The PDK used here is ASAP7 with modified .lib files: the timing, capacitance and power values were changed, while the .lef, .gds and wire RC files are unchanged. All results below are for the modified .lib, and differ from what the original PDK gives.

### src/rtl/dispatch_pkg.sv
// dispatch_pkg: shared types and default widths for the dispatch_retx slice.
//   state_e      : dispatcher mode (IDLE = free flow, WAIT = only the held ID passes)
//   hist_entry_t : one history slot {vld, id}; id is stored at ID_MAX_W bits and
//                  narrowed to the instance ID_W where it is consumed.
package dispatch_pkg;

  localparam int DATA_W_DEF    = 32;
  localparam int ID_W_DEF      = 4;
  localparam int WIN_DEF       = 8;
  localparam int KEY_NUM_DEF   = 8;
  localparam int KEY_IDX_W_DEF = 3;
  localparam int TIMEOUT_DEF   = 64;
  localparam int CNT_W_DEF     = 16;
  localparam int ID_MAX_W      = 16;

  typedef enum logic [0:0] {
    IDLE = 1'b0,
    WAIT = 1'b1
  } state_e;

  typedef struct packed {
    logic                vld;
    logic [ID_MAX_W-1:0] id;
  } hist_entry_t;

endpackage

### src/rtl/dispatch_oldest_pick.sv
// dispatch_oldest_pick: combinational priority select of the highest-index
// (oldest) valid history entry.
//   vld     : per-entry valid bits, index WIN-1 is the oldest
//   ids     : per-entry order IDs
//   found   : at least one entry is valid
//   pick_id : ID of the oldest valid entry (0 when none)
module dispatch_oldest_pick #(
  parameter int WIN  = 8,
  parameter int ID_W = 4
) (
  input  logic [WIN-1:0]  vld,
  input  logic [ID_W-1:0] ids [WIN],
  output logic            found,
  output logic [ID_W-1:0] pick_id
);

  // Scan young to old so the last valid entry seen (the oldest) wins.
  always_comb begin
    found   = 1'b0;
    pick_id = {ID_W{1'b0}};
    for (int k = 0; k < WIN; k++) begin
      found   = found | vld[k];
      pick_id = vld[k] ? ids[k] : pick_id;
    end
  end

endmodule

### src/rtl/dispatch_retx.sv
// dispatch_retx: scrambling dispatch stage with oldest-ID resend and blocking.
//   in_*        : incoming beat (no backpressure), scrambled with key[in_key_idx]
//   key_wr_*    : key table write port (takes effect at the next edge)
//   out_*       : registered dispatched beat, 1-cycle latency
//   tail_i      : downstream NAK; requests a resend of the oldest in-flight ID
//   resend_*    : one-cycle registered resend request
//   blocked     : high while waiting for the resent ID
//   timeout_o   : one-cycle pulse when the wait gives up
//   drop_cnt    : saturating count of beats suppressed while blocked
module dispatch_retx
  import dispatch_pkg::*;
#(
  parameter int DATA_W    = DATA_W_DEF,
  parameter int ID_W      = ID_W_DEF,
  parameter int WIN       = WIN_DEF,
  parameter int KEY_NUM   = KEY_NUM_DEF,
  parameter int KEY_IDX_W = KEY_IDX_W_DEF,
  parameter int TIMEOUT   = TIMEOUT_DEF,
  parameter int CNT_W     = CNT_W_DEF
) (
  input  logic                 clk,
  input  logic                 rst_n,
  input  logic [DATA_W-1:0]    in_data,
  input  logic                 in_vld,
  input  logic [KEY_IDX_W-1:0] in_key_idx,
  input  logic [ID_W-1:0]      in_id,
  input  logic                 key_wr_en,
  input  logic [KEY_IDX_W-1:0] key_wr_idx,
  input  logic [DATA_W-1:0]    key_wr_data,
  output logic                 out_vld,
  output logic [DATA_W-1:0]    out_data,
  output logic [ID_W-1:0]      out_id,
  input  logic                 tail_i,
  output logic                 resend_en,
  output logic [ID_W-1:0]      resend_id,
  output logic                 blocked,
  output logic                 timeout_o,
  output logic [CNT_W-1:0]     drop_cnt
);

  localparam int TMR_W = (TIMEOUT > 1) ? $clog2(TIMEOUT) : 1;

  logic [DATA_W-1:0] key_r [KEY_NUM];
  hist_entry_t       hist_r [WIN];
  state_e            state_r, state_nxt_s;
  logic [ID_W-1:0]   hold_id_r, hold_id_nxt_s;
  logic [TMR_W-1:0]  timer_r, timer_nxt_s;

  logic              resend_en_nxt_s;
  logic [ID_W-1:0]   resend_id_nxt_s;
  logic              timeout_nxt_s;
  logic              flush_s;
  logic              pass_s;
  logic              beat_ok_s;
  logic              drop_s;
  logic [DATA_W-1:0] key_s;
  logic [WIN-1:0]    hist_vld_s;
  logic [ID_W-1:0]   hist_id_s [WIN];
  logic              found_s;
  logic [ID_W-1:0]   pick_id_s;

  assign beat_ok_s = in_vld & pass_s;
  assign drop_s    = in_vld & ~pass_s;
  assign blocked   = (state_r == WAIT);

  // Key lookup; an index beyond the table falls back to key 0.
  always_comb begin
    if (int'(in_key_idx) < KEY_NUM) begin
      key_s = key_r[in_key_idx];
    end else begin
      key_s = key_r[0];
    end
  end

  // Unpack history for the oldest-entry selector.
  always_comb begin
    for (int k = 0; k < WIN; k++) begin
      hist_vld_s[k] = hist_r[k].vld;
      hist_id_s[k]  = hist_r[k].id[ID_W-1:0];
    end
  end

  dispatch_oldest_pick #(
    .WIN  (WIN),
    .ID_W (ID_W)
  ) u_pick (
    .vld     (hist_vld_s),
    .ids     (hist_id_s),
    .found   (found_s),
    .pick_id (pick_id_s)
  );

  // Next-state, pass qualification and resend/timeout decisions.
  always_comb begin
    state_nxt_s     = state_r;
    hold_id_nxt_s   = hold_id_r;
    timer_nxt_s     = timer_r;
    resend_en_nxt_s = 1'b0;
    resend_id_nxt_s = {ID_W{1'b0}};
    timeout_nxt_s   = 1'b0;
    flush_s         = 1'b0;
    pass_s          = 1'b1;
    case (state_r)
      IDLE: begin
        pass_s = 1'b1;
        if (tail_i && found_s) begin
          resend_en_nxt_s = 1'b1;
          resend_id_nxt_s = pick_id_s;
          hold_id_nxt_s   = pick_id_s;
          timer_nxt_s     = {TMR_W{1'b0}};
          flush_s         = 1'b1;
          state_nxt_s     = WAIT;
        end else begin
          state_nxt_s = IDLE;
        end
      end
      WAIT: begin
        pass_s = (in_id == hold_id_r);
        // A match on the expiry cycle takes precedence over the timeout.
        if (in_vld && pass_s) begin
          state_nxt_s = IDLE;
          timer_nxt_s = {TMR_W{1'b0}};
        end else if (timer_r == TMR_W'(TIMEOUT - 1)) begin
          timeout_nxt_s = 1'b1;
          state_nxt_s   = IDLE;
          timer_nxt_s   = {TMR_W{1'b0}};
        end else begin
          timer_nxt_s = timer_r + {{(TMR_W-1){1'b0}}, 1'b1};
        end
      end
      default: begin
        state_nxt_s = IDLE;
      end
    endcase
  end

  // FSM state, held ID, wait timer and registered resend/timeout outputs.
  always_ff @(posedge clk or negedge rst_n) begin
    if (!rst_n) begin
      state_r   <= IDLE;
      hold_id_r <= {ID_W{1'b0}};
      timer_r   <= {TMR_W{1'b0}};
      resend_en <= 1'b0;
      resend_id <= {ID_W{1'b0}};
      timeout_o <= 1'b0;
    end else begin
      state_r   <= state_nxt_s;
      hold_id_r <= hold_id_nxt_s;
      timer_r   <= timer_nxt_s;
      resend_en <= resend_en_nxt_s;
      resend_id <= resend_id_nxt_s;
      timeout_o <= timeout_nxt_s;
    end
  end

  // Dispatch register: data/ID only move when a beat passes.
  always_ff @(posedge clk or negedge rst_n) begin
    if (!rst_n) begin
      out_vld  <= 1'b0;
      out_data <= {DATA_W{1'b0}};
      out_id   <= {ID_W{1'b0}};
    end else begin
      out_vld <= beat_ok_s;
      if (beat_ok_s) begin
        out_data <= in_data ^ key_s;
        out_id   <= in_id;
      end
    end
  end

  // History shift register; a resend request clears every valid bit,
  // including the beat entering this cycle.
  always_ff @(posedge clk or negedge rst_n) begin
    if (!rst_n) begin
      for (int k = 0; k < WIN; k++) begin
        hist_r[k] <= {(ID_MAX_W + 1){1'b0}};
      end
    end else begin
      hist_r[0].vld <= beat_ok_s & ~flush_s;
      hist_r[0].id  <= ID_MAX_W'(in_id);
      for (int k = 1; k < WIN; k++) begin
        hist_r[k].vld <= hist_r[k-1].vld & ~flush_s;
        hist_r[k].id  <= hist_r[k-1].id;
      end
    end
  end

  // Key table write port; out-of-range addresses are ignored.
  always_ff @(posedge clk or negedge rst_n) begin
    if (!rst_n) begin
      for (int k = 0; k < KEY_NUM; k++) begin
        key_r[k] <= {DATA_W{1'b0}};
      end
    end else begin
      if (key_wr_en && (int'(key_wr_idx) < KEY_NUM)) begin
        key_r[key_wr_idx] <= key_wr_data;
      end
    end
  end

  // Saturating count of beats suppressed while blocked.
  always_ff @(posedge clk or negedge rst_n) begin
    if (!rst_n) begin
      drop_cnt <= {CNT_W{1'b0}};
    end else begin
      if (drop_s && (drop_cnt != {CNT_W{1'b1}})) begin
        drop_cnt <= drop_cnt + {{(CNT_W-1){1'b0}}, 1'b1};
      end
    end
  end

endmodule

### config.mk
export PLATFORM = asap7
export DESIGN_NAME = dispatch_retx
export DESIGN_NICKNAME = d
export VERILOG_FILES = /design/src/rtl/dispatch_pkg.sv /design/src/rtl/dispatch_oldest_pick.sv /design/src/rtl/dispatch_retx.sv
export SDC_FILE = /design/constraint.sdc
export NUM_CORES = 1
export LEC_CHECK = 0
export ABC_AREA = 1
export BUFFER_PORTS_ARGS = -buffer_cell BUFx2_ASAP7_75t_R
export CAP_MARGIN = 20
export CORE_ASPECT_RATIO = 0.75
export CORE_MARGIN = 1
export CORE_UTILIZATION = 45
export CORNER = WC
export DETAILED_ROUTE_END_ITERATION = 8
export GPL_ROUTABILITY_DRIVEN = 0
export PLACE_DENSITY = 0.75
export SYNTH_ARGS = -nofsm -noshare
export SYNTH_HDL_FRONTEND = slang
export SYNTH_HIERARCHICAL = 1
export SYNTH_MINIMUM_KEEP_SIZE = 0
export SYNTH_SLANG_ARGS = --single-unit
export WC_NLDM_LIB_FILES = /design/modified/asap7sc7p5t_AO_RVT_SS_nldm_211120.lib /design/modified/asap7sc7p5t_INVBUF_RVT_SS_nldm_220122.lib /design/modified/asap7sc7p5t_OA_RVT_SS_nldm_211120.lib /design/modified/asap7sc7p5t_SIMPLE_RVT_SS_nldm_211120.lib /design/modified/asap7sc7p5t_SEQ_RVT_SS_nldm_220123.lib
### constraint.sdc
# times in ps, capacitances in fF
create_clock -name clk -period 485 [get_ports clk]
set_input_delay 24.25 -clock clk [delete_from_list [all_inputs] [get_ports clk]]
set_output_delay 24.25 -clock clk [all_outputs]
set_load 1 [all_outputs]
### asap7_excerpts/config.mk
# Some lines of asap7/config.mk
# The design's config.mk overrides what is set with ?=.
export DONT_USE_CELLS          = *x1p*_ASAP7* *xp*_ASAP7*
export DONT_USE_CELLS          += SDF* ICG*
export IO_PLACER_H             ?= M4
export IO_PLACER_V             ?= M5
export MIN_ROUTING_LAYER       ?= M2
export MIN_CLK_ROUTING_LAYER   ?= M4
export MAX_ROUTING_LAYER       ?= M7
### asap7_excerpts/tech.lef
# Some lines of asap7/lef/asap7_tech_1x_201209.lef
LAYER M1
  TYPE ROUTING ;
  DIRECTION VERTICAL ;
  PITCH 0.036 ;
  WIDTH 0.018 ;
END M1
LAYER M2
  TYPE ROUTING ;
  DIRECTION HORIZONTAL ;
  WIDTH 0.018 ;
  PITCH 0.045 0.036 ;
END M2
LAYER M3
  TYPE ROUTING ;
  DIRECTION VERTICAL ;
  PITCH 0.036 ;
  WIDTH 0.018 ;
END M3
LAYER M4
  TYPE ROUTING ;
  DIRECTION HORIZONTAL ;
  PITCH 0.048 ;
  WIDTH 0.024 ;
END M4
LAYER M5
  TYPE ROUTING ;
  DIRECTION VERTICAL ;
  PITCH 0.048 ;
  WIDTH 0.024 ;
END M5
LAYER M6
  TYPE ROUTING ;
  DIRECTION HORIZONTAL ;
  PITCH 0.064 ;
  WIDTH 0.032 ;
END M6
LAYER M7
  TYPE ROUTING ;
  DIRECTION VERTICAL ;
  PITCH 0.064 ;
  WIDTH 0.032 ;
  TYPE ROUTING ;
  DIRECTION VERTICAL ;
END M7
# Some lines of asap7/lef/asap7sc7p5t_28_R_1x_220121a.lef
SITE asap7sc7p5t
  CLASS CORE ;
  SIZE 0.054 BY 0.270 ;
END asap7sc7p5t
### asap7_excerpts/setRC.tcl
# Some lines of asap7/setRC.tcl
# kohm/um and fF/um, for estimates until the routed wires are extracted.
set_layer_rc -layer M2 -resistance 4.62311E-02 -capacitance 1.84542E-01
set_layer_rc -layer M3 -resistance 3.63251E-02 -capacitance 1.53955E-01
set_layer_rc -layer M4 -resistance 2.03083E-02 -capacitance 1.89434E-01
set_layer_rc -layer M5 -resistance 1.93005E-02 -capacitance 1.71593E-01
set_layer_rc -layer M6 -resistance 1.18619E-02 -capacitance 1.76146E-01
set_layer_rc -layer M7 -resistance 1.25311E-02 -capacitance 1.47030E-01
set_wire_rc -signal -resistance 3.23151E-02 -capacitance 1.73323E-01
set_wire_rc -clock -resistance 5.13971E-02 -capacitance 1.44549E-01
### asap7_excerpts/modified/cells.lib
/* modified .lib (not the original values) */
/* Excerpt of the modified library that the flow read. It holds, for a selection of cell families,
   the type with the most total area after synthesis of the first run. It also covers part of the
   worst setup path after synthesis of the first run. Delay tables are given for some arcs of that
   path, cut to the rows and columns near its slews and loads. Of an arc's conditions, only those
   that set its delay on the path are kept. The other tables are samples, cut to their first index
   points. Units and nominal conditions, the same in each file, are given once. Other cells,
   attributes and tables are omitted. */
/* /design/modified/asap7sc7p5t_AO_RVT_SS_nldm_211120.lib (modified) */
library (asap7sc7p5t_AO_RVT_SS_nldm_211120) {
  delay_model : table_lookup;
  capacitive_load_unit (1,ff);
  leakage_power_unit : "1pW";
  time_unit : "1ps";
  voltage_unit : "1V";
  nom_voltage : 0.63;
  lu_table_template (delay_template_7x7_x1) {
    variable_1 : input_net_transition;
    variable_2 : total_output_net_capacitance;
  }
  cell (AO21x1_ASAP7_75t_R) {
    area : 0.08748;
    pin (Y) {
      direction : output;
      function : "(A1 * A2) + (B)";
      timing () {
        related_pin : "B";
        timing_sense : positive_unate;
        timing_type : combinational;
        when : "(!A1 * A2)";
        cell_fall (delay_template_7x7_x1) {
          index_1 ("40, 80, 160");
          index_2 ("0.72, 1.44");
          values ( \
            "37.627, 42.0308", \
            "44.0802, 48.8031", \
            "53.3625, 58.3325" \
          );
        }
      }
    }
    pin (A1) {
      direction : input;
      capacitance : 0.391025;
    }
    pin (A2) {
      direction : input;
      capacitance : 0.401472;
    }
    pin (B) {
      direction : input;
      capacitance : 0.402147;
    }
  }
  cell (AOI21x1_ASAP7_75t_R) {
    area : 0.11664;
    leakage_power () {
      value : 1555.54;
    }
    pin (Y) {
      direction : output;
      function : "(!A1 * !B) + (!A2 * !B)";
    }
    pin (A1) {
      direction : input;
      capacitance : 0.782382;
    }
    pin (A2) {
      direction : input;
      capacitance : 0.672868;
    }
    pin (B) {
      direction : input;
      capacitance : 0.810426;
    }
  }
}
/* /design/modified/asap7sc7p5t_INVBUF_RVT_SS_nldm_220122.lib (modified) */
library (asap7sc7p5t_INVBUF_RVT_SS_nldm_211120) {
  lu_table_template (delay_template_7x7_x1) {
    variable_1 : input_net_transition;
    variable_2 : total_output_net_capacitance;
  }
  cell (BUFx2_ASAP7_75t_R) {
    area : 0.0729;
    leakage_power () {
      value : 2281.94;
    }
    pin (Y) {
      direction : output;
      function : "A";
    }
    pin (A) {
      direction : input;
      capacitance : 0.38494;
    }
  }
  cell (BUFx6f_ASAP7_75t_R) {
    area : 0.1458;
    pin (Y) {
      direction : output;
      function : "A";
      timing () {
        related_pin : "A";
        timing_sense : positive_unate;
        timing_type : combinational;
        cell_fall (delay_template_7x7_x1) {
          index_1 ("10, 20, 40");
          index_2 ("2.88, 5.76");
          values ( \
            "26.0849, 29.5024", \
            "29.6724, 33.1583", \
            "36.7595, 40.2691" \
          );
        }
      }
    }
    pin (A) {
      direction : input;
      capacitance : 0.850622;
    }
  }
  cell (INVx1_ASAP7_75t_R) {
    area : 0.04374;
    leakage_power () {
      value : 707.158;
    }
    pin (Y) {
      direction : output;
      function : "!A";
      timing () {
        related_pin : "A";
        timing_sense : negative_unate;
        timing_type : combinational;
        cell_fall (delay_template_7x7_x1) {
          index_1 ("20, 40, 80, 160");
          index_2 ("0.72, 1.44, 2.88");
          values ( \
            "16.1188, 20.8885, 29.353", \
            "21.7351, 28.4755, 38.6283", \
            "29.3118, 39.0284, 53.2736", \
            "39.6653, 53.0825, 72.7118" \
          );
        }
      }
    }
    pin (A) {
      direction : input;
      capacitance : 0.555615;
    }
  }
}
/* /design/modified/asap7sc7p5t_OA_RVT_SS_nldm_211120.lib (modified) */
library (asap7sc7p5t_OA_RVT_SS_nldm_211120) {
  lu_table_template (delay_template_7x7_x1) {
    variable_1 : input_net_transition;
    variable_2 : total_output_net_capacitance;
  }
  cell (OAI21x1_ASAP7_75t_R) {
    area : 0.11664;
    leakage_power () {
      value : 2252.87;
    }
    pin (Y) {
      direction : output;
      function : "(!A1 * !A2) + (!B)";
      timing () {
        related_pin : "A1";
        timing_sense : negative_unate;
        timing_type : combinational;
        cell_rise (delay_template_7x7_x1) {
          index_1 ("5, 10");
          index_2 ("0.72, 1.44, 2.88");
          values ( \
            "15.7166, 20.5798, 30.157", \
            "17.1838, 22.024, 31.67" \
          );
        }
      }
    }
    pin (A1) {
      direction : input;
      capacitance : 0.976828;
    }
    pin (A2) {
      direction : input;
      capacitance : 0.830649;
    }
    pin (B) {
      direction : input;
      capacitance : 1.10918;
    }
  }
}
/* /design/modified/asap7sc7p5t_SIMPLE_RVT_SS_nldm_211120.lib (modified) */
library (asap7sc7p5t_SIMPLE_RVT_SS_nldm_211120) {
  lu_table_template (delay_template_7x7_x1) {
    variable_1 : input_net_transition;
    variable_2 : total_output_net_capacitance;
  }
  power_lut_template (power_template_7x7_x1) {
    variable_1 : input_transition_time;
    variable_2 : total_output_net_capacitance;
  }
  cell (AND2x2_ASAP7_75t_R) {
    area : 0.08748;
    leakage_power () {
      value : 2506.89;
    }
    pin (Y) {
      direction : output;
      function : "(A * B)";
    }
    pin (A) {
      direction : input;
      capacitance : 0.322197;
    }
    pin (B) {
      direction : input;
      capacitance : 0.353079;
    }
  }
  cell (AND3x1_ASAP7_75t_R) {
    area : 0.08748;
    pin (Y) {
      direction : output;
      function : "(A * B * C)";
      timing () {
        related_pin : "C";
        timing_sense : positive_unate;
        timing_type : combinational;
        cell_fall (delay_template_7x7_x1) {
          index_1 ("5, 10, 20");
          index_2 ("0.72, 1.44");
          values ( \
            "21.5828, 25.5232", \
            "23.198, 27.1455", \
            "26.7311, 30.6727" \
          );
        }
      }
    }
    pin (A) {
      direction : input;
      capacitance : 0.395041;
    }
    pin (B) {
      direction : input;
      capacitance : 0.368016;
    }
    pin (C) {
      direction : input;
      capacitance : 0.367447;
    }
  }
  cell (NAND2x1_ASAP7_75t_R) {
    area : 0.08748;
    leakage_power () {
      value : 1662.44;
    }
    pin (Y) {
      direction : output;
      function : "(!A) + (!B)";
      timing () {
        related_pin : "A";
        timing_sense : negative_unate;
        timing_type : combinational;
        cell_rise (delay_template_7x7_x1) {
          index_1 ("5, 10, 20");
          index_2 ("0.72, 1.44");
          values ( \
            "14.4924, 19.0877", \
            "16.0842, 20.719", \
            "19.5093, 24.116" \
          );
        }
      }
      internal_power () {
        related_pin : "B";
        rise_power (power_template_7x7_x1) {
          index_1 ("5, 10, 20");
          index_2 ("0.72, 1.44, 2.88");
          values ( \
            "0.151737, 0.156483, 0.159936", \
            "0.145505, 0.151448, 0.155564", \
            "0.140666, 0.143872, 0.149872" \
          );
        }
      }
    }
    pin (A) {
      direction : input;
      capacitance : 0.647429;
    }
    pin (B) {
      direction : input;
      capacitance : 0.647111;
    }
  }
  cell (NOR2x1_ASAP7_75t_R) {
    area : 0.08748;
    leakage_power () {
      value : 1541.88;
    }
    pin (Y) {
      direction : output;
      function : "(!A * !B)";
      timing () {
        related_pin : "A";
        timing_sense : negative_unate;
        timing_type : combinational;
        cell_rise (delay_template_7x7_x1) {
          index_1 ("5, 10");
          index_2 ("0.72, 1.44, 2.88");
          values ( \
            "11.9924, 15.9915, 23.9024", \
            "13.396, 17.4248, 25.3682" \
          );
        }
      }
      internal_power () {
        related_pin : "B";
        rise_power (power_template_7x7_x1) {
          index_1 ("5, 10, 20");
          index_2 ("0.72, 1.44");
          values ( \
            "0.200551, 0.203469", \
            "0.195173, 0.198675", \
            "0.190836, 0.193684" \
          );
        }
      }
    }
    pin (A) {
      direction : input;
      capacitance : 0.723958;
    }
    pin (B) {
      direction : input;
      capacitance : 0.735854;
    }
  }
  cell (OR2x2_ASAP7_75t_R) {
    area : 0.08748;
    leakage_power () {
      value : 2043.6;
    }
    pin (Y) {
      direction : output;
      function : "(A) + (B)";
    }
    pin (A) {
      direction : input;
      capacitance : 0.364236;
    }
    pin (B) {
      direction : input;
      capacitance : 0.374852;
    }
  }
  cell (OR4x1_ASAP7_75t_R) {
    area : 0.10206;
    pin (Y) {
      direction : output;
      function : "(A) + (B) + (C) + (D)";
      timing () {
        related_pin : "D";
        timing_sense : positive_unate;
        timing_type : combinational;
        cell_fall (delay_template_7x7_x1) {
          index_1 ("10, 20");
          index_2 ("0.72, 1.44");
          values ( \
            "71.2294, 78.9904", \
            "73.4372, 81.2082" \
          );
        }
      }
    }
    pin (A) {
      direction : input;
      capacitance : 0.426571;
    }
    pin (B) {
      direction : input;
      capacitance : 0.392608;
    }
    pin (C) {
      direction : input;
      capacitance : 0.389507;
    }
    pin (D) {
      direction : input;
      capacitance : 0.404208;
    }
  }
  cell (TIEHIx1_ASAP7_75t_R) {
    area : 0.04374;
    leakage_power () {
      value : 0.880246;
    }
    pin (H) {
      direction : output;
      function : "1";
    }
  }
  cell (XOR2x2_ASAP7_75t_R) {
    area : 0.16038;
    leakage_power () {
      value : 3554.85;
    }
    pin (Y) {
      direction : output;
      function : "(A * !B) + (!A * B)";
      timing () {
        related_pin : "A";
        timing_sense : positive_unate;
        timing_type : combinational;
        when : "!B";
        cell_rise (delay_template_7x7_x1) {
          index_1 ("5, 10");
          index_2 ("1.44, 2.88");
          values ( \
            "29.1569, 34.5461", \
            "30.4426, 35.8203" \
          );
        }
      }
    }
    pin (A) {
      direction : input;
      capacitance : 0.720167;
    }
    pin (B) {
      direction : input;
      capacitance : 0.765983;
    }
  }
}
/* /design/modified/asap7sc7p5t_SEQ_RVT_SS_nldm_220123.lib (modified) */
library (asap7sc7p5t_SEQ_RVT_SS_nldm_220123) {
  lu_table_template (delay_template_7x7) {
    variable_1 : input_net_transition;
    variable_2 : total_output_net_capacitance;
  }
  power_lut_template (passive_power_template_7x1) {
    variable_1 : input_transition_time;
  }
  cell (DFFASRHQNx1_ASAP7_75t_R) {
    area : 0.37908;
    leakage_power () {
      value : 3283.6;
    }
    pin (QN) {
      direction : output;
      function : "IQN";
      timing () {
        related_pin : "CLK";
        timing_sense : non_unate;
        timing_type : rising_edge;
        cell_rise (delay_template_7x7) {
          index_1 ("5, 10");
          index_2 ("0.72, 1.44, 2.88");
          values ( \
            "81.444, 90.2253, 104.786", \
            "83.4333, 92.2305, 106.787" \
          );
        }
      }
    }
    pin (CLK) {
      direction : input;
      capacitance : 0.416623;
      internal_power () {
        when : "(!D * !RESETN * !SETN * !QN)";
        rise_power (passive_power_template_7x1) {
          index_1 ("5, 10");
          values ( \
            "0.154956, 0.153808" \
          );
        }
      }
    }
    pin (D) {
      direction : input;
      capacitance : 0.506699;
    }
    pin (RESETN) {
      direction : input;
      capacitance : 0.675864;
    }
    pin (SETN) {
      direction : input;
      capacitance : 0.985354;
    }
    ff (IQN,IQNN) {
      clear : "!SETN";
      clocked_on : "CLK";
      next_state : "!D";
      preset : "!RESETN";
    }
  }
}
# results with the modified .lib
# Cells and area after synthesis of the first run, for the excerpt's cell types
[synth_cells_by_type] lib_cell="DFFASRHQNx1" n=366 total_area_um2=138.743
[synth_cells_by_type] lib_cell="NOR2x1" n=482 total_area_um2=42.165
[synth_cells_by_type] lib_cell="NAND2x1" n=384 total_area_um2=33.592
[synth_cells_by_type] lib_cell="AOI21x1" n=221 total_area_um2=25.777
[synth_cells_by_type] lib_cell="BUFx2" n=333 total_area_um2=24.276
[synth_cells_by_type] lib_cell="AO21x1" n=275 total_area_um2=24.057
[synth_cells_by_type] lib_cell="OAI21x1" n=120 total_area_um2=13.997
[synth_cells_by_type] lib_cell="INVx1" n=293 total_area_um2=12.816
[synth_cells_by_type] lib_cell="XOR2x2" n=16 total_area_um2=2.566
[synth_cells_by_type] lib_cell="AND2x2" n=26 total_area_um2=2.274
[synth_cells_by_type] lib_cell="BUFx6f" n=10 total_area_um2=1.458
[synth_cells_by_type] lib_cell="AND3x1" n=9 total_area_um2=0.787
[synth_cells_by_type] lib_cell="OR2x2" n=9 total_area_um2=0.787
[synth_cells_by_type] lib_cell="OR4x1" n=2 total_area_um2=0.204
[synth_cells_by_type] lib_cell="TIEHIx1" n=1 total_area_um2=0.044
[synth_cells_by_type] lib_cell="other types (15)" n=177 total_area_um2=22.089
[synth_cells_by_type] lib_cell="total" n=2724 total_area_um2=345.633

# Slew, load and delay along the worst setup path after synthesis of the first run
# OpenSTA, ideal clock, no wires.
[synth_path_start] kind="reg-to-reg" launch_clock_arrival_ps=0.0
[synth_arcs] lib_cell="DFFASRHQNx1" arc="CLK -> QN" edges="rise -> rise" input_transition_ps=0.0 load_fF=1.26 cell_delay_ps=86.0 out_arrival_ps=86.0
[synth_arcs] lib_cell="INVx1" arc="A -> Y" edges="rise -> fall" input_transition_ps=41.8 load_fF=0.85 cell_delay_ps=23.3 out_arrival_ps=109.3
[synth_arcs] lib_cell="BUFx6f" arc="A -> Y" edges="fall -> fall" input_transition_ps=23.6 load_fF=4.60 cell_delay_ps=33.0 out_arrival_ps=142.3
[synth_arcs] lib_cell="OR4x1" arc="D -> Y" edges="fall -> fall" input_transition_ps=15.7 load_fF=0.36 cell_delay_ps=68.6 out_arrival_ps=211.0
[synth_arcs] lib_cell="OR2x2" arc="A -> Y" edges="fall -> fall" input_transition_ps=22.9 load_fF=0.85 cell_delay_ps=46.7 out_arrival_ps=257.7
[synth_arcs] lib_cell="BUFx6f" arc="A -> Y" edges="fall -> fall" input_transition_ps=18.1 load_fF=0.76 cell_delay_ps=26.4 out_arrival_ps=284.2
[synth_arcs] lib_cell="AND3x1" arc="C -> Y" edges="fall -> fall" input_transition_ps=9.0 load_fF=0.38 cell_delay_ps=21.0 out_arrival_ps=305.2
[synth_arcs] lib_cell="BUFx2" arc="A -> Y" edges="fall -> fall" input_transition_ps=10.3 load_fF=2.35 cell_delay_ps=33.4 out_arrival_ps=338.6
[synth_arcs] lib_cell="BUFx2" arc="A -> Y" edges="fall -> fall" input_transition_ps=19.9 load_fF=6.77 cell_delay_ps=49.5 out_arrival_ps=388.0
[synth_arcs] lib_cell="AO21x1" arc="B -> Y" edges="fall -> fall" input_transition_ps=41.6 load_fF=0.38 cell_delay_ps=35.8 out_arrival_ps=423.8
[synth_arcs] lib_cell="BUFx2" arc="A -> Y" edges="fall -> fall" input_transition_ps=12.0 load_fF=0.50 cell_delay_ps=27.9 out_arrival_ps=451.7
[synth_path_end] arrival_time_ps=451.7 t_required_ps=472.9 path_slack_ps=21.2

# results with the modified .lib
==> results.json, run 1 <==
{
  "fillers": 3830,
  "r2r_cells": 9,
  "cts_root_buf": "BUFx8",
  "critical_path_class": "flop to flop",
  "reg2reg_to": "out_data[13]",
  "portBuffers": 138,
  "synthTopCellsByArea": "DFFASRHQNx1 40%, NOR2x1 12%, NAND2x1 9.7%",
  "clk_pin_slew_ps": 23,
  "cp.required_ps": 584,
  "synth_area_um2": 346,
  "viasPerCell": 6.61,
  "clockBufferDepth": 3,
  "drtAntennaViolNets": 0,
  "grt_max_degree": 70,
  "numCtsBuffers": 26,
  "cap_viol_max_count": 0,
  "setup-tns-final_ps": 0,
  "clock_skew_ps": 13.6,
  "yosys_warnings": 33,
  "max_freq_mhz": 2190,
  "cp-end-kind": "flop",
  "vias": 22500,
  "final_cells": 3403,
  "cp-start-kind": "flop",
  "preCtsSetupSlack_ps": 45.7,
  "yosysTopAreaCellShare_pct": 40.1,
  "syn_to_final_growth_pct": 11.4,
  "hold_path_startpoint": "in_key_idx[1]",
  "fin_ws_ps": 28.1,
  "nNetsFinal": 3241,
  "peakVddDrop_mv": 2.92,
  "diodes": 0,
  "die_area_um2": 884,
  "yosysMostFrequentCell": "NOR2x1",
  "hold_depth": 6,
  "htree_levels": 1,
  "whs_endpoint": "out_data[31]",
  "start_util_pct": 45.5,
  "drc_errors": 0,
  "max-slew-margin-rel_pct": 33.1,
  "die_x_um": 34.0,
  "drt_iter0_drc": 445,
  "cts.sinks": 366,
  "setup_viol": 0,
  "seq_area_um2": 139,
  "wl_per_cell_um": 1.97,
  "synth_commonest_cells": "482 x NOR2x1, 384 x NAND2x1, 366 x DFFASRHQNx1",
  "grt-ovfl-total": 0,
  "rsz0062_at_grt": "false",
  "outcome": "completed",
  "coreArea_um2": 760,
  "syn-mean-instance-area_um2": 0.127,
  "grt_pass1_vias": 20300,
  "fin_util_pct": 50.7,
  "synth-seq-cells": 366,
  "cts_tree": "done",
  "ys_seq_area_share_pct": 40.1,
  "grt_pass1_wl_mm": 10.6,
  "track_usage_pct": 9.18,
  "worstSkewPairLatency_ps": 137,
  "syn-instance-count": 2724,
  "fp-row-count": 88,
  "io_pins": 139,
  "tightest_slew_ps": 214,
  "synth_cell_types": 30,
  "reg2reg_slack_ps": 28,
  "dp_cells": 3083,
  "hold_class": "input port to flop",
  "synth_top_area_cell": "DFFASRHQNx1",
  "worst_ep_arrival_time_ps": 556,
  "min_period_over_period_pct": 94.2,
  "slew_viol_final": 0,
  "layout-drive-gt1-share_pct": 18.9,
  "period_minus_slack_ps": 457,
  "synthArstFlopShare_pct": 100,
  "cts_setup_buffers": 0,
  "wirelength_mm": 6.72,
  "p_leak_nw": 3630,
  "multi_input_area_um2": 161,
  "dp_hpwl_mm": 4.40,
  "die_y_um": 26.0,
  "ys.flop_type": "DFFASRHQNx1",
  "r2r_start": "hold_id_r[1]",
  "crit_path_max_fanout": 18,
  "power.density_nw_per_um2": 5720,
  "drt-pass1-iter-count": 6,
  "hold_viol_final": 0
}
-- kinds of logic (layout without fill, tap and decap cells) --
| logic type | count (synthesis) | after routing | synth area share (%) |
|---|---|---|---|
| DFF | 366 | 366 | 40.1 |
| buffers and inverters | 714 | 807 | 13.3 |
| other | 1 | 366 | 0.0127 |
| AOI/OAI and AO/OA | 633 | 633 | 19.0 |
| xor gates and xnor gates | 23 | 23 | 1.08 |
| and+or+nand+nor | 987 | 987 | 26.4 |
-- metal layers --
metal	share of wire, %	global-route usage, %	vias up	wire length [um]
M6	0	0	0	0
M4	12	1.89	147	836
M2	40	24.7	12400	2680
M3	45	17.1	1264	3030
M5	2.6	1.48	0	176
M7	0	0	-	0
M1	-	-	8685	-
-- power by group --
| part | switching [mW] | leakage, nW | internal [mW] |
|---|---|---|---|
| combinational | 0.423 | 2630 | 0.417 |
| sequential | 0.109 | 697 | 0.594 |
| clock | 0.243 | 306 | 0.414 |
| total | 0.775 | 3630 | 1.42 |
-- registers in the layout, summed over array words and instances (netlist names) --
| register | cells |
|---|---|
| timeout_o | 1 |
| out_data | 32 |
| resend_id | 4 |
| drop_cnt | 16 |
| out_vld | 1 |
| hist_r | 8 |
| key_r | 256 |
| hold_id_r | 4 |
| out_id | 4 |
| hist_id_s | 32 |
| resend_en | 1 |
| blocked | 1 |
| timer_r | 6 |
-- timing repair --
action / 4_1_cts / 5_1_grt
setup endpoints to repair: 0 / 0
hold endpoints to repair: 567 / 0
hold buffers: 272 / 0
-- layout make-up --
class,instances,area share [%]
multi-input combinational,1643,41.8
sequential,366,36.0
timing repair buffer,461,9.80
tie,366,4.16
inverter,298,3.47
clock buffer,43,2.99
tap,221,1.67
clock inverter,5,0.110
-- worst max-delay path by stage --
stage / depth (start not counted) / start / end
final: 9 / hold_id_r[1] / out_data[13]
after global routing: 9 / hold_id_r[1] / out_data[13]
after CTS: 9 / hold_id_r[2] / out_data[13]
after detailed placement: 7 / hist_r[50] / timer_r[5]
after global placement: 7 / hist_r[50] / timer_r[5]
after floorplan: 10 / hist_r[118] / blocked
-- placed cells by master (no fill, tap or decap) --
cell and n:
NOR2x2 2, BUFx8 6, INVx5 4, XNOR2x2 3, OR2x2 9, AO21x1 275, BUFx6f 59, INVx2 3
NOR3x1 21, NOR2x1 482, BUFx2 405, BUFx24 4, INVx8 1, AOI21x1 221, NAND2x1 384, OR3x1 2
AND3x1 9, XOR2x2 16, OA21x2 13, OAI22x1 4, NAND3x1 33, NAND2x2 17, BUFx16f 24, BUFx5 1
OR4x1 2, OAI21x1 120, INVx6 2, AND2x2 26, INVx1 293, DFFASRHQNx1 366, TIEHIx1 366, XNOR2x1 4
BUFx4 5
-- worst max-delay path, cell delays in order, from the launching register on --
cell and delay, ps:
DFFASRHQNx1 102, XNOR2x1 40, NOR2x1 23, AOI21x1 31, NOR2x2 40, INVx5 58
BUFx6f 58, NAND2x1 20, OAI21x1 13, BUFx2 29
-- stage by stage --
stage	hold slack, ps	total power, mW	instance area [um^2]
2_1_floorplan	-6.26	1.48	362
3_3_place_gp	39.4	1.50	353
3_5_place_dp	39.2	1.51	353
4_1_cts	0.491	2.21	385
5_1_grt	1.05	2.30	385
6_report	4.50	2.20	385
Power figures use the tool's default switching activity.
==> run 2, diff against run 1 <==
==> constraint.sdc (replaced) <==
# times in ps, capacitances in fF
create_clock -name clk -period 485 [get_ports clk]
set_input_delay 48.5 -clock clk [delete_from_list [all_inputs] [get_ports clk]]
set_output_delay 48.5 -clock clk [all_outputs]
set_load 1 [all_outputs]
# results with the modified .lib
==> run 2 against run 1 <==
Effect of this change:
- maximum frequency is 3.2% higher
- clock skew is 0.49 ps higher
- core utilization is 1.1 points lower
- design area is 2.2% lower
- sequential share of layout area is 0.80 points higher
- sequential power hardly changed
- global-route usage is 0.078 points lower
- cell count is 3.1% lower
- total power is 2.5% lower
- hold slack worse by 2.2 ps
- clock power is 4.9% lower
==> results.json, run 2 (synthesized netlist as in run 1, its figures left out) <==
{
  "outcome": "completed",
  "slew_viol_final": 0,
  "rsz0062_at_grt": "false",
  "dpl_cell_area_um2": 353,
  "crit_path_max_fanout": 15,
  "fin_util_pct": 49.6,
  "clock_skew_ps": 14.1,
  "wirelength_mm": 6.68,
  "hold_class": "input port to async pin",
  "syn_to_final_growth_pct": 9.00,
  "power_mw": 2.15,
  "die_area_um2": 884,
  "wl_per_cell_um": 2.02,
  "tightest_slew_ps": 216,
  "io_pins": 139,
  "numCtsBuffers": 26,
  "die_x_um": 34.0,
  "grt-ovfl-total": 0,
  "track_usage_pct": 9.10,
  "coreArea_um2": 760,
  "power.density_nw_per_um2": 5700,
  "die_y_um": 26.0,
  "p_leak_nw": 3480,
  "start_util_pct": 45.5,
  "setup-tns-final_ps": 0,
  "peakVddDrop_mv": 3.10,
  "clockBufferDepth": 3,
  "cp.required_ps": 583,
  "critical_path_class": "flop to flop",
  "cts.sinks": 366,
  "stdcell_area_um2": 377,
  "cts_root_buf": "BUFx8",
  "regMostFlops": "key_r",
  "min_period_over_period_pct": 91.2,
  "worst_ep_arrival_time_ps": 540,
  "fin_hold_ws_ps": 2.31,
  "cts_tree": "done",
  "r2r_start": "hold_id_r[0]",
  "vias": 22200,
  "viasPerCell": 6.74,
  "diodes": 0,
  "setup_viol": 0,
  "worstSkewPairLatency_ps": 138,
  "cp-end-kind": "flop",
  "final_common_cell": "NOR2x1",
  "max-slew-margin-rel_pct": 32.6,
  "drt-pass1-iter-count": 4,
  "drt_iter0_drc": 440,
  "nNetsFinal": 3140,
  "hold_viol_final": 0,
  "clk_pin_slew_ps": 22,
  "drtAntennaViolNets": 0,
  "reg2reg_slack_ps": 42,
  "final_cell_mix": "482 x NOR2x1, 384 x NAND2x1, 366 x DFFASRHQNx1, 366 x TIEHIx1, 306 x BUFx2",
  "fp-row-count": 88,
  "portBuffers": 138,
  "cap_viol_max_count": 0,
  "drc_errors": 0,
  "grt_max_degree": 78,
  "grt_pass1_vias": 19900,
  "critPathLaunch": "hold_id_r[0]",
  "largest_reg_flops": 256,
  "period_minus_slack_ps": 443,
  "grt_pass1_wl_mm": 10.5,
  "cp-start-kind": "flop",
  "htree_levels": 1,
  "layout-drive-gt1-share_pct": 16.1,
  "dp_hpwl_mm": 4.35,
  "max_freq_mhz": 2260
}
run 2: cell types whose count changed in the layout (fill, tap and decap cells not counted):
| cell | before | now |
|---|---|---|
| INVx5 | 4 | 2 |
| INVx6 | 2 | 4 |
| BUFx4 | 5 | 1 |
| INVx2 | 3 | 7 |
| BUFx6f | 59 | 52 |
| BUFx2 | 405 | 306 |
run 2: layout make-up:
cell class / instances / area [um^2]
clock buffer: 34 / 10.4
clock inverter: 9 / 0.685
fill: 3897 / 383
inverter: 298 / 13.4
multi-input combinational: 1643 / 161
sequential: 366 / 139
tap: 221 / 6.44
tie: 366 / 16.0
timing repair buffer: 360 / 30.2
run 2: worst max-delay path, cell delays in order (launching register included):
cell and delay (ps):
DFFASRHQNx1 103, XNOR2x1 39, NOR2x1 24, AOI21x1 32
NOR2x2 42, INVx5 51, BUFx6f 59, NAND2x1 26
OAI21x1 15
run 2: path summary, 6_finish.rpt:
kind                       cells after the start       endpoint
max                                            8   out_data[23]
min                                            4      key_r[43]
max reg2reg                                    8   out_data[23]
min reg2reg                                    1  hist_id_s[22]
max in group asynchronous                      4   hist_id_s[3]
min in group clk                               6   out_data[15]
run 2: report_power, final:
| part | internal [mW] | switching [mW] | total [mW] |
|---|---|---|---|
| registers | 0.594 | 0.109 | 0.704 |
| logic | 0.396 | 0.420 | 0.819 |
| clock network | 0.382 | 0.243 | 0.625 |
| total | 1.37 | 0.772 | 2.15 |
run 2: stage by stage:
stage	instances	setup slack (ps)
6_report	3297	42.5
5_1_grt	3297	30.6
4_1_cts	3296	48.0
3_5_place_dp	3081	48.1
3_3_place_gp	3081	51.2
2_1_floorplan	3089	21.2
run 2: layer usage:
| layer | up-vias | wire [um] | track usage [%] |
|---|---|---|---|
| M7 | - | 0 | 0 |
| M6 | 0 | 0 | 0 |
| M5 | 0 | 198 | 1.70 |
| M4 | 155 | 738 | 1.65 |
| M3 | 1277 | 3040 | 17.0 |
| M2 | 12300 | 2700 | 24.4 |
| M1 | 8477 | - | - |
run 2: timing repair:
action / 4_1_cts / 5_1_grt
setup buffers: 0 / 0
endpoints found under the hold margin: 385 / 1
hold buffers: 172 / 1
